**src/rtl/bcd_disp_pkg.sv**
```systemverilog
// Shared constants for the two-digit BCD seven-segment scanner.
// Segment patterns are active-low, ordered {g,f,e,d,c,b,a}.
package bcd_disp_pkg;

  localparam logic [6:0] SEG_0     = 7'b1000000;
  localparam logic [6:0] SEG_1     = 7'b1111001;
  localparam logic [6:0] SEG_2     = 7'b0100100;
  localparam logic [6:0] SEG_3     = 7'b0110000;
  localparam logic [6:0] SEG_4     = 7'b0011001;
  localparam logic [6:0] SEG_5     = 7'b0010010;
  localparam logic [6:0] SEG_6     = 7'b0000010;
  localparam logic [6:0] SEG_7     = 7'b1111000;
  localparam logic [6:0] SEG_8     = 7'b0000000;
  localparam logic [6:0] SEG_9     = 7'b0010000;
  localparam logic [6:0] SEG_DASH  = 7'b0111111;
  localparam logic [6:0] SEG_BLANK = 7'b1111111;

  // Digit enables, active-low; an[0] = ones, an[1] = tens.
  localparam logic [1:0] AN_ONES = 2'b10;
  localparam logic [1:0] AN_TENS = 2'b01;
  localparam logic [1:0] AN_OFF  = 2'b11;

  typedef enum logic {
    SelOnes = 1'b0,
    SelTens = 1'b1
  } slot_e;

endpackage

```
**src/rtl/seg7_decoder.sv**
```systemverilog
// Combinational BCD to active-low seven-segment decoder; non-BCD codes show a dash.
module seg7_decoder
  import bcd_disp_pkg::*;
(
  input  logic [3:0] bcd,
  output logic [6:0] seg
);

  // Table lookup; codes 10-15 fall through to the dash pattern.
  always_comb begin
    seg = SEG_DASH;
    case (bcd)
      4'd0:    seg = SEG_0;
      4'd1:    seg = SEG_1;
      4'd2:    seg = SEG_2;
      4'd3:    seg = SEG_3;
      4'd4:    seg = SEG_4;
      4'd5:    seg = SEG_5;
      4'd6:    seg = SEG_6;
      4'd7:    seg = SEG_7;
      4'd8:    seg = SEG_8;
      4'd9:    seg = SEG_9;
      default: seg = SEG_DASH;
    endcase
  end

endmodule

```
**src/rtl/bcd_display_scanner.sv**
```systemverilog
// Cascaded tens digit with sticky overflow, plus a two-slot multiplexed
// seven-segment driver with optional leading-zero blanking of the tens digit.
module bcd_display_scanner
  import bcd_disp_pkg::*;
#(
  parameter int unsigned SCAN_DIV = 100000,
  parameter int unsigned BLANK_LZ = 1
) (
  input  logic       clk,
  input  logic       rst_n,
  input  logic [3:0] ones_bcd,
  input  logic       carry_in,
  input  logic       clr,
  output logic [6:0] seg,
  output logic [1:0] an,
  output logic [3:0] tens_bcd,
  output logic       ovf
);

  localparam int unsigned PRESC_W = (SCAN_DIV > 1) ? $clog2(SCAN_DIV) : 1;
  localparam logic [PRESC_W-1:0] PRESC_MAX = PRESC_W'(SCAN_DIV - 1);

  logic [3:0]         tens_q, tens_d;
  logic               ovf_q, ovf_d;
  logic [PRESC_W-1:0] presc_q, presc_d;
  slot_e              sel_q, sel_d;
  logic [6:0]         seg_q, seg_d;
  logic [1:0]         an_q, an_d;
  logic [3:0]         dec_in;
  logic [6:0]         dec_seg;

  // One shared decoder; the tens side sees the registered value, so a carry on
  // this edge shows up on the display one slot-cycle later.
  assign dec_in = (sel_q == SelTens) ? tens_q : ones_bcd;

  seg7_decoder u_dec (
    .bcd (dec_in),
    .seg (dec_seg)
  );

  // Tens counter: clear beats carry; the 9->0 wrap latches overflow.
  always_comb begin
    tens_d = tens_q;
    ovf_d  = ovf_q;
    if (clr) begin
      tens_d = 4'd0;
      ovf_d  = 1'b0;
    end else if (carry_in) begin
      if (tens_q >= 4'd9) begin
        tens_d = 4'd0;
        ovf_d  = 1'b1;
      end else begin
        tens_d = tens_q + 4'd1;
      end
    end
  end

  // Prescaler and slot select: sel flips on the last prescaler count.
  always_comb begin
    presc_d = presc_q + PRESC_W'(1);
    sel_d   = sel_q;
    if (presc_q == PRESC_MAX) begin
      presc_d = '0;
      sel_d   = (sel_q == SelOnes) ? SelTens : SelOnes;
    end
  end

  // Display next-state: seg and an are computed together so they always move as a pair.
  always_comb begin
    an_d  = AN_ONES;
    seg_d = dec_seg;
    if (sel_q == SelTens) begin
      if ((BLANK_LZ != 0) && (tens_q == 4'd0) && !ovf_q) begin
        an_d  = AN_OFF;
        seg_d = SEG_BLANK;
      end else begin
        an_d  = AN_TENS;
        seg_d = dec_seg;
      end
    end
  end

  // State and output registers with asynchronous reset to a dark display.
  always_ff @(posedge clk or negedge rst_n) begin
    if (!rst_n) begin
      tens_q  <= 4'd0;
      ovf_q   <= 1'b0;
      presc_q <= '0;
      sel_q   <= SelOnes;
      seg_q   <= SEG_BLANK;
      an_q    <= AN_OFF;
    end else begin
      tens_q  <= tens_d;
      ovf_q   <= ovf_d;
      presc_q <= presc_d;
      sel_q   <= sel_d;
      seg_q   <= seg_d;
      an_q    <= an_d;
    end
  end

  assign seg      = seg_q;
  assign an       = an_q;
  assign tens_bcd = tens_q;
  assign ovf      = ovf_q;

endmodule

```
**config.mk**
```make
export PLATFORM = asap7
export DESIGN_NAME = bcd_display_scanner
export DESIGN_NICKNAME = d
export VERILOG_FILES = /design/src/rtl/bcd_disp_pkg.sv /design/src/rtl/seg7_decoder.sv /design/src/rtl/bcd_display_scanner.sv
export SDC_FILE = /design/constraint.sdc
export NUM_CORES = 1
export LEC_CHECK = 0
export BUFFER_PORTS_ARGS = -buffer_cell BUFx2_ASAP7_75t_R
export CORE_MARGIN = 1.2
export CORE_UTILIZATION = 36
export CORNER = BC
export CTS_CLUSTER_DIAMETER = 15
export CTS_CLUSTER_SIZE = 40
export DETAILED_ROUTE_END_ITERATION = 6
export GPL_TIMING_DRIVEN = 0
export PLACE_DENSITY = 0.63
export SETUP_SLACK_MARGIN = 15.0
export SLEW_MARGIN = 20
export SYNTH_ARGS = -nofsm -noshare
export SYNTH_HDL_FRONTEND = slang
export SYNTH_SLANG_ARGS = --single-unit
```
**constraint.sdc**
```tcl
# times in ps, capacitances in fF
create_clock -name clk -period 260 [get_ports clk]
set_input_delay 13 -clock clk [delete_from_list [all_inputs] [get_ports clk]]
set_output_delay 13 -clock clk [all_outputs]
set_load 1 [all_outputs]
```
**asap7_excerpts/config.mk**
```make
# Some lines of asap7/config.mk
# A value set with ?= is a default, which the design's own settings replace.
export DONT_USE_CELLS          = *x1p*_ASAP7* *xp*_ASAP7*
export DONT_USE_CELLS          += SDF* ICG*
export PLACE_DENSITY ?= 0.60
export MIN_ROUTING_LAYER       ?= M2
export MIN_CLK_ROUTING_LAYER   ?= M4
export MAX_ROUTING_LAYER       ?= M7
```
**asap7_excerpts/tech.lef**
```lef
# Some lines of asap7/lef/asap7_tech_1x_201209.lef
LAYER M2
  TYPE ROUTING ;
  DIRECTION HORIZONTAL ;
  WIDTH 0.018 ;
  PITCH 0.045 0.036 ;
END M2
LAYER M3
  TYPE ROUTING ;
  DIRECTION VERTICAL ;
  PITCH 0.036 ;
  WIDTH 0.018 ;
END M3
LAYER M4
  TYPE ROUTING ;
  DIRECTION HORIZONTAL ;
  PITCH 0.048 ;
  WIDTH 0.024 ;
END M4
LAYER M5
  TYPE ROUTING ;
  DIRECTION VERTICAL ;
  PITCH 0.048 ;
  WIDTH 0.024 ;
END M5
LAYER M6
  TYPE ROUTING ;
  DIRECTION HORIZONTAL ;
  PITCH 0.064 ;
  WIDTH 0.032 ;
END M6
LAYER M7
  TYPE ROUTING ;
  DIRECTION VERTICAL ;
  PITCH 0.064 ;
  WIDTH 0.032 ;
  TYPE ROUTING ;
  DIRECTION VERTICAL ;
END M7
# Some lines of asap7/lef/asap7sc7p5t_28_R_1x_220121a.lef
SITE asap7sc7p5t
  CLASS CORE ;
  SIZE 0.054 BY 0.270 ;
END asap7sc7p5t
```
**asap7_excerpts/setRC.tcl**
```tcl
# Some lines of asap7/setRC.tcl
# kohm/um and fF/um, for estimates until the routed wires are extracted.
set_layer_rc -layer M2 -resistance 4.62311E-02 -capacitance 1.84542E-01
set_layer_rc -layer M3 -resistance 3.63251E-02 -capacitance 1.53955E-01
set_layer_rc -layer M4 -resistance 2.03083E-02 -capacitance 1.89434E-01
set_layer_rc -layer M5 -resistance 1.93005E-02 -capacitance 1.71593E-01
set_layer_rc -layer M6 -resistance 1.18619E-02 -capacitance 1.76146E-01
set_layer_rc -layer M7 -resistance 1.25311E-02 -capacitance 1.47030E-01
set_wire_rc -signal -resistance 3.23151E-02 -capacitance 1.73323E-01
set_wire_rc -clock -resistance 5.13971E-02 -capacitance 1.44549E-01
```
**asap7_excerpts/cells.lib**
```liberty
/* Excerpt of the cell library that the flow read, with its values unchanged. It holds, for a
   selection of cell families, the type with the most total area after synthesis. It also covers
   part of the worst setup path after layout. Delay tables are given for some arcs of that path, cut
   to the rows and columns near its slews and loads. Further tables are examples, with their first
   few index points only. Units and nominal conditions, the same in each file, are given once. Other
   cells, attributes and tables are omitted. */
/* asap7/lib/NLDM/asap7sc7p5t_AO_RVT_FF_nldm_211120.lib.gz */
library (asap7sc7p5t_AO_RVT_FF_nldm_211120) {
  delay_model : table_lookup;
  capacitive_load_unit (1,ff);
  leakage_power_unit : "1pW";
  time_unit : "1ps";
  voltage_unit : "1V";
  nom_temperature : 0;
  nom_voltage : 0.77;
  operating_conditions (PVT_0P77V_0C) {
    process : 1;
    temperature : 0;
    voltage : 0.77;
  }
  cell (AO21x1_ASAP7_75t_R) {
    area : 0.08748;
    leakage_power () {
      value : 82.0151;
    }
    pin (Y) {
      direction : output;
      function : "(A1 * A2) + (B)";
      max_capacitance : 46.08;
    }
    pin (A1) {
      direction : input;
      capacitance : 0.620008;
      rise_capacitance : 0.620008;
      fall_capacitance : 0.611597;
    }
    pin (A2) {
      direction : input;
      capacitance : 0.634173;
      rise_capacitance : 0.634173;
      fall_capacitance : 0.634001;
    }
    pin (B) {
      direction : input;
      capacitance : 0.634463;
      rise_capacitance : 0.626818;
      fall_capacitance : 0.634463;
    }
  }
}
/* asap7/lib/NLDM/asap7sc7p5t_INVBUF_RVT_FF_nldm_220122.lib.gz */
library (asap7sc7p5t_INVBUF_RVT_FF_nldm_211120) {
  cell (INVx1_ASAP7_75t_R) {
    area : 0.04374;
    leakage_power () {
      value : 32.6162;
    }
    pin (Y) {
      direction : output;
      function : "!A";
      max_capacitance : 46.08;
    }
    pin (A) {
      direction : input;
      capacitance : 0.683716;
      rise_capacitance : 0.683678;
      fall_capacitance : 0.683716;
    }
  }
}
/* asap7/lib/NLDM/asap7sc7p5t_OA_RVT_FF_nldm_211120.lib.gz */
library (asap7sc7p5t_OA_RVT_FF_nldm_211120) {
  power_lut_template (power_template_7x7_x1) {
    variable_1 : input_transition_time;
    variable_2 : total_output_net_capacitance;
  }
  cell (OAI21x1_ASAP7_75t_R) {
    area : 0.11664;
    leakage_power () {
      value : 91.5746;
    }
    pin (Y) {
      direction : output;
      function : "(!A1 * !A2) + (!B)";
      max_capacitance : 46.08;
      internal_power () {
        related_pin : "B";
        when : "(!A1 * A2)";
        rise_power (power_template_7x7_x1) {
          index_1 ("5, 10, 20");
          index_2 ("0.72, 1.44, 2.88");
          values ( \
            "0.448331, 0.457, 0.469057", \
            "0.437945, 0.443176, 0.454229", \
            "0.438069, 0.442039, 0.446175" \
          );
        }
      }
    }
    pin (A1) {
      direction : input;
      capacitance : 1.23921;
      rise_capacitance : 1.23921;
      fall_capacitance : 1.22492;
    }
    pin (A2) {
      direction : input;
      capacitance : 1.07892;
      rise_capacitance : 1.07761;
      fall_capacitance : 1.07892;
    }
    pin (B) {
      direction : input;
      capacitance : 1.37889;
      rise_capacitance : 1.37827;
      fall_capacitance : 1.37889;
    }
  }
}
/* asap7/lib/NLDM/asap7sc7p5t_SIMPLE_RVT_FF_nldm_211120.lib.gz */
library (asap7sc7p5t_SIMPLE_RVT_FF_nldm_250407) {
  lu_table_template (delay_template_7x7) {
    variable_1 : input_net_transition;
    variable_2 : total_output_net_capacitance;
  }
  cell (AND2x4_ASAP7_75t_R) {
    area : 0.1458;
    pin (Y) {
      direction : output;
      function : "(A * B)";
      max_capacitance : 184.32;
      timing () {
        related_pin : "B";
        timing_sense : positive_unate;
        timing_type : combinational;
        cell_rise (delay_template_7x7) {
          index_1 ("5, 10, 20");
          index_2 ("2.88, 5.76");
          values ( \
            "14.0492, 16.5452", \
            "15.5063, 17.9984", \
            "18.0845, 20.5913" \
          );
        }
      }
    }
    pin (A) {
      direction : input;
      capacitance : 1.12829;
      rise_capacitance : 1.12829;
      fall_capacitance : 1.10568;
    }
    pin (B) {
      direction : input;
      capacitance : 1.0873;
      rise_capacitance : 1.08537;
      fall_capacitance : 1.0873;
    }
  }
  cell (OR4x1_ASAP7_75t_R) {
    area : 0.10206;
    pin (Y) {
      direction : output;
      function : "(A) + (B) + (C) + (D)";
      max_capacitance : 46.08;
      timing () {
        related_pin : "C";
        timing_sense : positive_unate;
        timing_type : combinational;
        cell_fall (delay_template_7x7) {
          index_1 ("20, 40");
          index_2 ("2.88, 5.76");
          values ( \
            "35.2469, 43.1719", \
            "38.3894, 46.3987" \
          );
        }
      }
    }
    pin (A) {
      direction : input;
      capacitance : 0.65693;
      rise_capacitance : 0.65693;
      fall_capacitance : 0.65538;
    }
    pin (B) {
      direction : input;
      capacitance : 0.613645;
      rise_capacitance : 0.602144;
      fall_capacitance : 0.613645;
    }
    pin (C) {
      direction : input;
      capacitance : 0.612334;
      rise_capacitance : 0.599666;
      fall_capacitance : 0.612334;
    }
    pin (D) {
      direction : input;
      capacitance : 0.630443;
      rise_capacitance : 0.61667;
      fall_capacitance : 0.630443;
    }
  }
  cell (XOR2x2_ASAP7_75t_R) {
    area : 0.16038;
    cell_leakage_power : 157.72;
    leakage_power () {
      value : 157.72;
    }
    pin (Y) {
      direction : output;
      function : "(A * !B) + (!A * B)";
      max_capacitance : 92.16;
      timing () {
        related_pin : "B";
        timing_sense : non_unate;
        timing_type : combinational;
        cell_rise (delay_template_7x7) {
          index_1 ("10, 20");
          index_2 ("1.44, 2.88");
          values ( \
            "25.3921, 28.0178", \
            "28.3523, 30.9757" \
          );
        }
      }
    }
    pin (A) {
      direction : input;
      capacitance : 0.995826;
      rise_capacitance : 0.918719;
      fall_capacitance : 0.995826;
    }
    pin (B) {
      direction : input;
      capacitance : 1.08174;
      rise_capacitance : 1.08174;
      fall_capacitance : 1.0752;
    }
  }
}
/* asap7/lib/NLDM/asap7sc7p5t_SEQ_RVT_FF_nldm_220123.lib */
library (asap7sc7p5t_SEQ_RVT_FF_nldm_220123) {
  lu_table_template (delay_template_7x7) {
    variable_1 : input_net_transition;
    variable_2 : total_output_net_capacitance;
  }
  power_lut_template (passive_power_template_7x1) {
    variable_1 : input_transition_time;
  }
  cell (DFFASRHQNx1_ASAP7_75t_R) {
    area : 0.37908;
    leakage_power () {
      value : 190.671;
    }
    pin (QN) {
      direction : output;
      function : "IQN";
      max_capacitance : 46.08;
      timing () {
        related_pin : "CLK";
        timing_sense : non_unate;
        timing_type : rising_edge;
        cell_fall (delay_template_7x7) {
          index_1 ("20, 40, 80");
          index_2 ("2.88, 5.76");
          values ( \
            "51.0991, 60.73", \
            "55.2367, 64.8754", \
            "60.7485, 70.3828" \
          );
        }
      }
    }
    pin (CLK) {
      direction : input;
      capacitance : 0.503152;
      rise_capacitance : 0.503152;
      fall_capacitance : 0.502958;
      internal_power () {
        when : "(!D * !RESETN * !SETN * !QN)";
        rise_power (passive_power_template_7x1) {
          index_1 ("5, 10, 20");
          values ( \
            "0.3345, 0.32966, 0.324972" \
          );
        }
      }
    }
    pin (D) {
      direction : input;
      capacitance : 0.623429;
      rise_capacitance : 0.623429;
      fall_capacitance : 0.620511;
    }
    pin (RESETN) {
      direction : input;
      capacitance : 0.802909;
      rise_capacitance : 0.802909;
      fall_capacitance : 0.800303;
    }
    pin (SETN) {
      direction : input;
      capacitance : 1.16446;
      rise_capacitance : 1.16211;
      fall_capacitance : 1.16446;
    }
    ff (IQN,IQNN) {
      clear : "!SETN";
      clocked_on : "CLK";
      next_state : "!D";
      preset : "!RESETN";
    }
  }
}
```
* Use of the excerpt's cells after synthesis
** Instances and area
- DFFASRHQNx1 :: count 32, area of all instances 12.131 µm²
- OAI21x1 :: count 12, area of all instances 1.400 µm²
- XOR2x2 :: count 8, area of all instances 1.283 µm²
- AO21x1 :: count 11, area of all instances 0.962 µm²
- INVx1 :: count 22, area of all instances 0.962 µm²
- OR4x1 :: count 5, area of all instances 0.510 µm²
- AND2x4 :: count 1, area of all instances 0.146 µm²
- types not in the excerpt (16) :: count 62, area of all instances 6.153 µm²
- all cells :: count 153, area of all instances 23.547 µm²

* Worst setup path after layout, arc by arc
Extracted parasitics: loads include the wires, and delays are computed at the effective capacitance, not at the whole load.
** Start of the path
- Kind :: flip-flop to flip-flop
- Launch clock arrival :: 36.7 ps
** Arc by arc
- DFFASRHQNx1 :: timing arc CLK->QN, edge in and out rise->fall, wire delay to the input 0.0 ps, input slew 21.3 ps, fanout 5, output load 4.65 fF, arc delay 56.9 ps
- OR5x1 :: timing arc E->Y, edge in and out fall->fall, wire delay to the input 0.7 ps, input slew 37.8 ps, fanout 5, output load 4.44 fF, arc delay 48.6 ps
- OR4x1 :: timing arc C->Y, edge in and out fall->fall, wire delay to the input 0.6 ps, input slew 32.1 ps, fanout 4, output load 3.74 fF, arc delay 39.3 ps
- OR5x1 :: timing arc E->Y, edge in and out fall->fall, wire delay to the input 0.2 ps, input slew 26.2 ps, fanout 2, output load 1.93 fF, arc delay 39.4 ps
- XOR2x2 :: timing arc B->Y, edge in and out fall->rise, wire delay to the input 0.1 ps, input slew 18.4 ps, fanout 1, output load 1.11 fF, arc delay 27.3 ps
- AND2x4 :: timing arc B->Y, edge in and out rise->rise, wire delay to the input 0.0 ps, input slew 8.0 ps, fanout 1, output load 0.67 fF, arc delay 13.0 ps
** At the end point
- Arrival :: 262.9 ps
- Required time :: 283.7 ps
- Path slack :: 20.7 ps

==> summary.txt <==
Setup path
  – Most frequent CP cell: OR5x1
  – Crit path buf inv count: 0
  – Worst EP arrival: 263 ps
  – Crit path max fanout: 5
  – Critical path's top delay family: simple AND/OR/NAND/NOR gates
  – Peak per-stage delay on the critical path: 57 ps
  – Slowest cell on crit path: DFFASRHQNx1
  – WP data required: 284 ps
  – Sequence of cells on the critical path: OR5x1 > OR4x1 > OR5x1 > XOR2x2 > AND2x4
  – Setup CP Type: reg -> reg
  – CP startpoint kind: flip-flop
  – Crit. End Element: flip-flop

Clocking
  – Clock Sink Count: 32
  – CTS max path bufs: 2
  – Post-CTS setup buffers: 0
  – Clock Tree Root: BUFx2
  – Skew-Pair Late Insertion Delay: 37 ps
  – H-Tree Depth: 2
  – Cts bufs inserted: 5
  – CTS clk-pin slew, worst paths: 21 ps
  – CTS tree: built

Power and ir drop
  – Switch share: 29.7%
  – Clock power share: 41.0%
  – Reg power frac: 43.3%
  – Internal power: 0.000205 W
  – PwrDens: 10000 mW/mm^2
  – Peak supply drop: 2460 uV
  – Part of the power in combinational logic: 15.7%
  – Power, Total: 0.000292 W
  – NetSw: 0.0000867 W
  – Lkg Pwr: 13.4 nW

Synthesis
  – Synth Cell Area: 23.5 sq um
  – Synth Area per Inst: 0.154 sq um
  – Cell count after synthesis: 153
  – Synth cell count leaders: DFFASRHQNx1 (32), INVx1 (22), OAI21x1 (12)
  – Post-synth ARST share: 100%
  – Cell variety after synth: 23
  – Sequential cell area fraction in the yosys report: 51.5%
  – Synth Warn #: 1
  – Yosys top cell area share: 51.5%
  – Synth area leaders: DFFASRHQNx1 (52%), OAI21x1 (5.9%), XOR2x2 (5.4%)
  – Main synth FF type: DFFASRHQNx1
  – Post-synth top area cell: DFFASRHQNx1
  – Synthesized flop and latch total: 32
  – Most frequent cell after synthesis: DFFASRHQNx1

STA
  – Part of the cycle the worst path needs: 92.0%
  – Worst slew margin: 65.0%
  – Fmax: 4.18 GHz
  – Final setup violation count: 0
  – Final Hold Viols: 0
  – Max Clock Skew: 2.93 ps
  – Slew @ Worst Pin: 112 ps
  – Pins Over Slew Limit: 0
  – RSZ-0062 raised after global routing: false
  – Post-layout min period: 239 ps
  – Final TNS setup: 0 ps

Final layout
  – P&R area growth vs syn: 23.7%
  – Share of the core filled with cells: 46.6%
  – Fraction of layout cells with a size suffix above 1: 30.6%
  – Fin nets: 224
  – N_diodes: 0

Floorplan
  – Die area: 110 sq um
  – Die width: 10.5 microns
  – Core area: 62.6 sq um
  – Chip height: 10.5 microns
  – Std-Cell Rows: 29
  – Initial Utilization: 37.6%
  – IO Count: 22

Global routing
  – Largest net degree at the start of global routing: 33
  – Vias in the first global route: 1349
  – Grt ovf: 0
  – Total track usage: 4.16%
  – First-pass GRT wire length: 599 microns

Placement
  – Dpl hpwl: 253 microns
  – Port bufs: 21
  – GP Congestion: 0.518

Route
  – # DRC: 0
  – Via density: 5.44
  – DR vias: 1491
  – Drt wl/cell: 1.27 microns
  – DRT iter0 DRCs: 14
  – Post-route ant nets: 0
  – DRT Wirelength: 348 microns
  – Drt pass-1 iters: 2

Run
  – Maxcap violations: 0

Outcome
  – Status: finished, final reports clean

Worst hold path
  – Worst min path class: in -> reg
[registers in the layout (all words and copies together) (netlist names)]
signal and count:
sel_q 1, tens_bcd 4, presc_q 17, an 2, ovf 1, seg 7
[per-layer routing]
layer	wire length, microns	global-route usage [%]	up-vias
M1	-	-	600
M2	145	9.17	823
M3	161	7.39	56
M4	20	1.50	12
M5	19	2.54	0
M6	0	0	0
M7	0	0	-
[path summary, 6_finish.rpt]
kind	startpoint	endpoint	slack, ps	cells past startpoint
max	presc_q[0]$_DFF_PN0_	presc_q[16]$_DFF_PN0_	21	5
min	clr	tens_bcd[0]$_DFFE_PN0P_	0.8	4
max reg2reg	presc_q[0]$_DFF_PN0_	presc_q[16]$_DFF_PN0_	21	5
min reg2reg	sel_q$_DFFE_PN0P_	an[0]$_DFF_PN1_	42	1
max in group asynchronous	rst_n	seg[1]$_DFF_PN1_	206	2
min in group asynchronous	rst_n	tens_bcd[1]$_DFFE_PN0P_	4	2
[area by class of cell]
class,instances,area (sq um)
timing repair buffer,25,1.82
clock buffer,7,0.714
fill,363,33.4
tie,32,1.40
sequential,32,12.1
inverter,22,0.962
buffer,5,0.365
multi-input combinational,93,10.0
tap,58,1.69
[cell families after synthesis]
logic type / count (synthesis) / synth area share (%)
compound gates: 34 / 15.7
xor+xnor: 13 / 8.85
buf+inv: 27 / 5.63
flops: 32 / 51.5
other cells: 1 / 0.186
simple gates: 46 / 18.1
[timing repair]
| item | 4_1_cts | 5_1_grt |
|---|---|---|
| hold buffers | 4 | 0 |
| hold endpoints to repair | 28 | 0 |
| gates resized for setup | 0 | 0 |
[per-stage QoR]
step / setup WS (ps) / std cells / instance area, sq um / hold WS, ps
after floorplan: 34.4 / 184 / 24.9 / -12.8
after global placement: 26.4 / 263 / 28.1 / 24.3
after detailed placement: 25.0 / 263 / 28.1 / 24.4
after CTS: 21.2 / 274 / 29.1 / 0.338
after global routing: 15.8 / 274 / 29.1 / 0.766
final: 20.7 / 274 / 29.1 / 0.827
[layout by cell type, fill, tap and decap left out, drive strengths merged, types with 7 or more instances in the layout]
master,synthesis,routed
NAND2,8,8
TIEHI,1,32
OR3,7,7
AND2,7,7
AO21,11,11
OAI21,12,12
XOR2,8,8
DFFASRHQN,32,32
BUF,5,37
AND3,7,7
INV,22,22
[worst min-delay path: cells and delay by family]
| kind | cells | cell delay, ps |
|---|---|---|
| buffers and inverters | 3 | 28 |
| AND/OR/NAND/NOR | 1 | 10 |
[power groups by stage]
stage | registers [W] | clock network (W) | logic, W
final | 0.000126 | 0.000120 | 0.0000456
after floorplan | 0.000130 | 0 | 0.0000306
after global routing | 0.000126 | 0.000128 | 0.0000490
after CTS | 0.000126 | 0.000122 | 0.0000460
after detailed placement | 0.000130 | 0 | 0.0000446
after global placement | 0.000130 | 0 | 0.0000445
No activity file was read; power rests on OpenSTA's default activity.
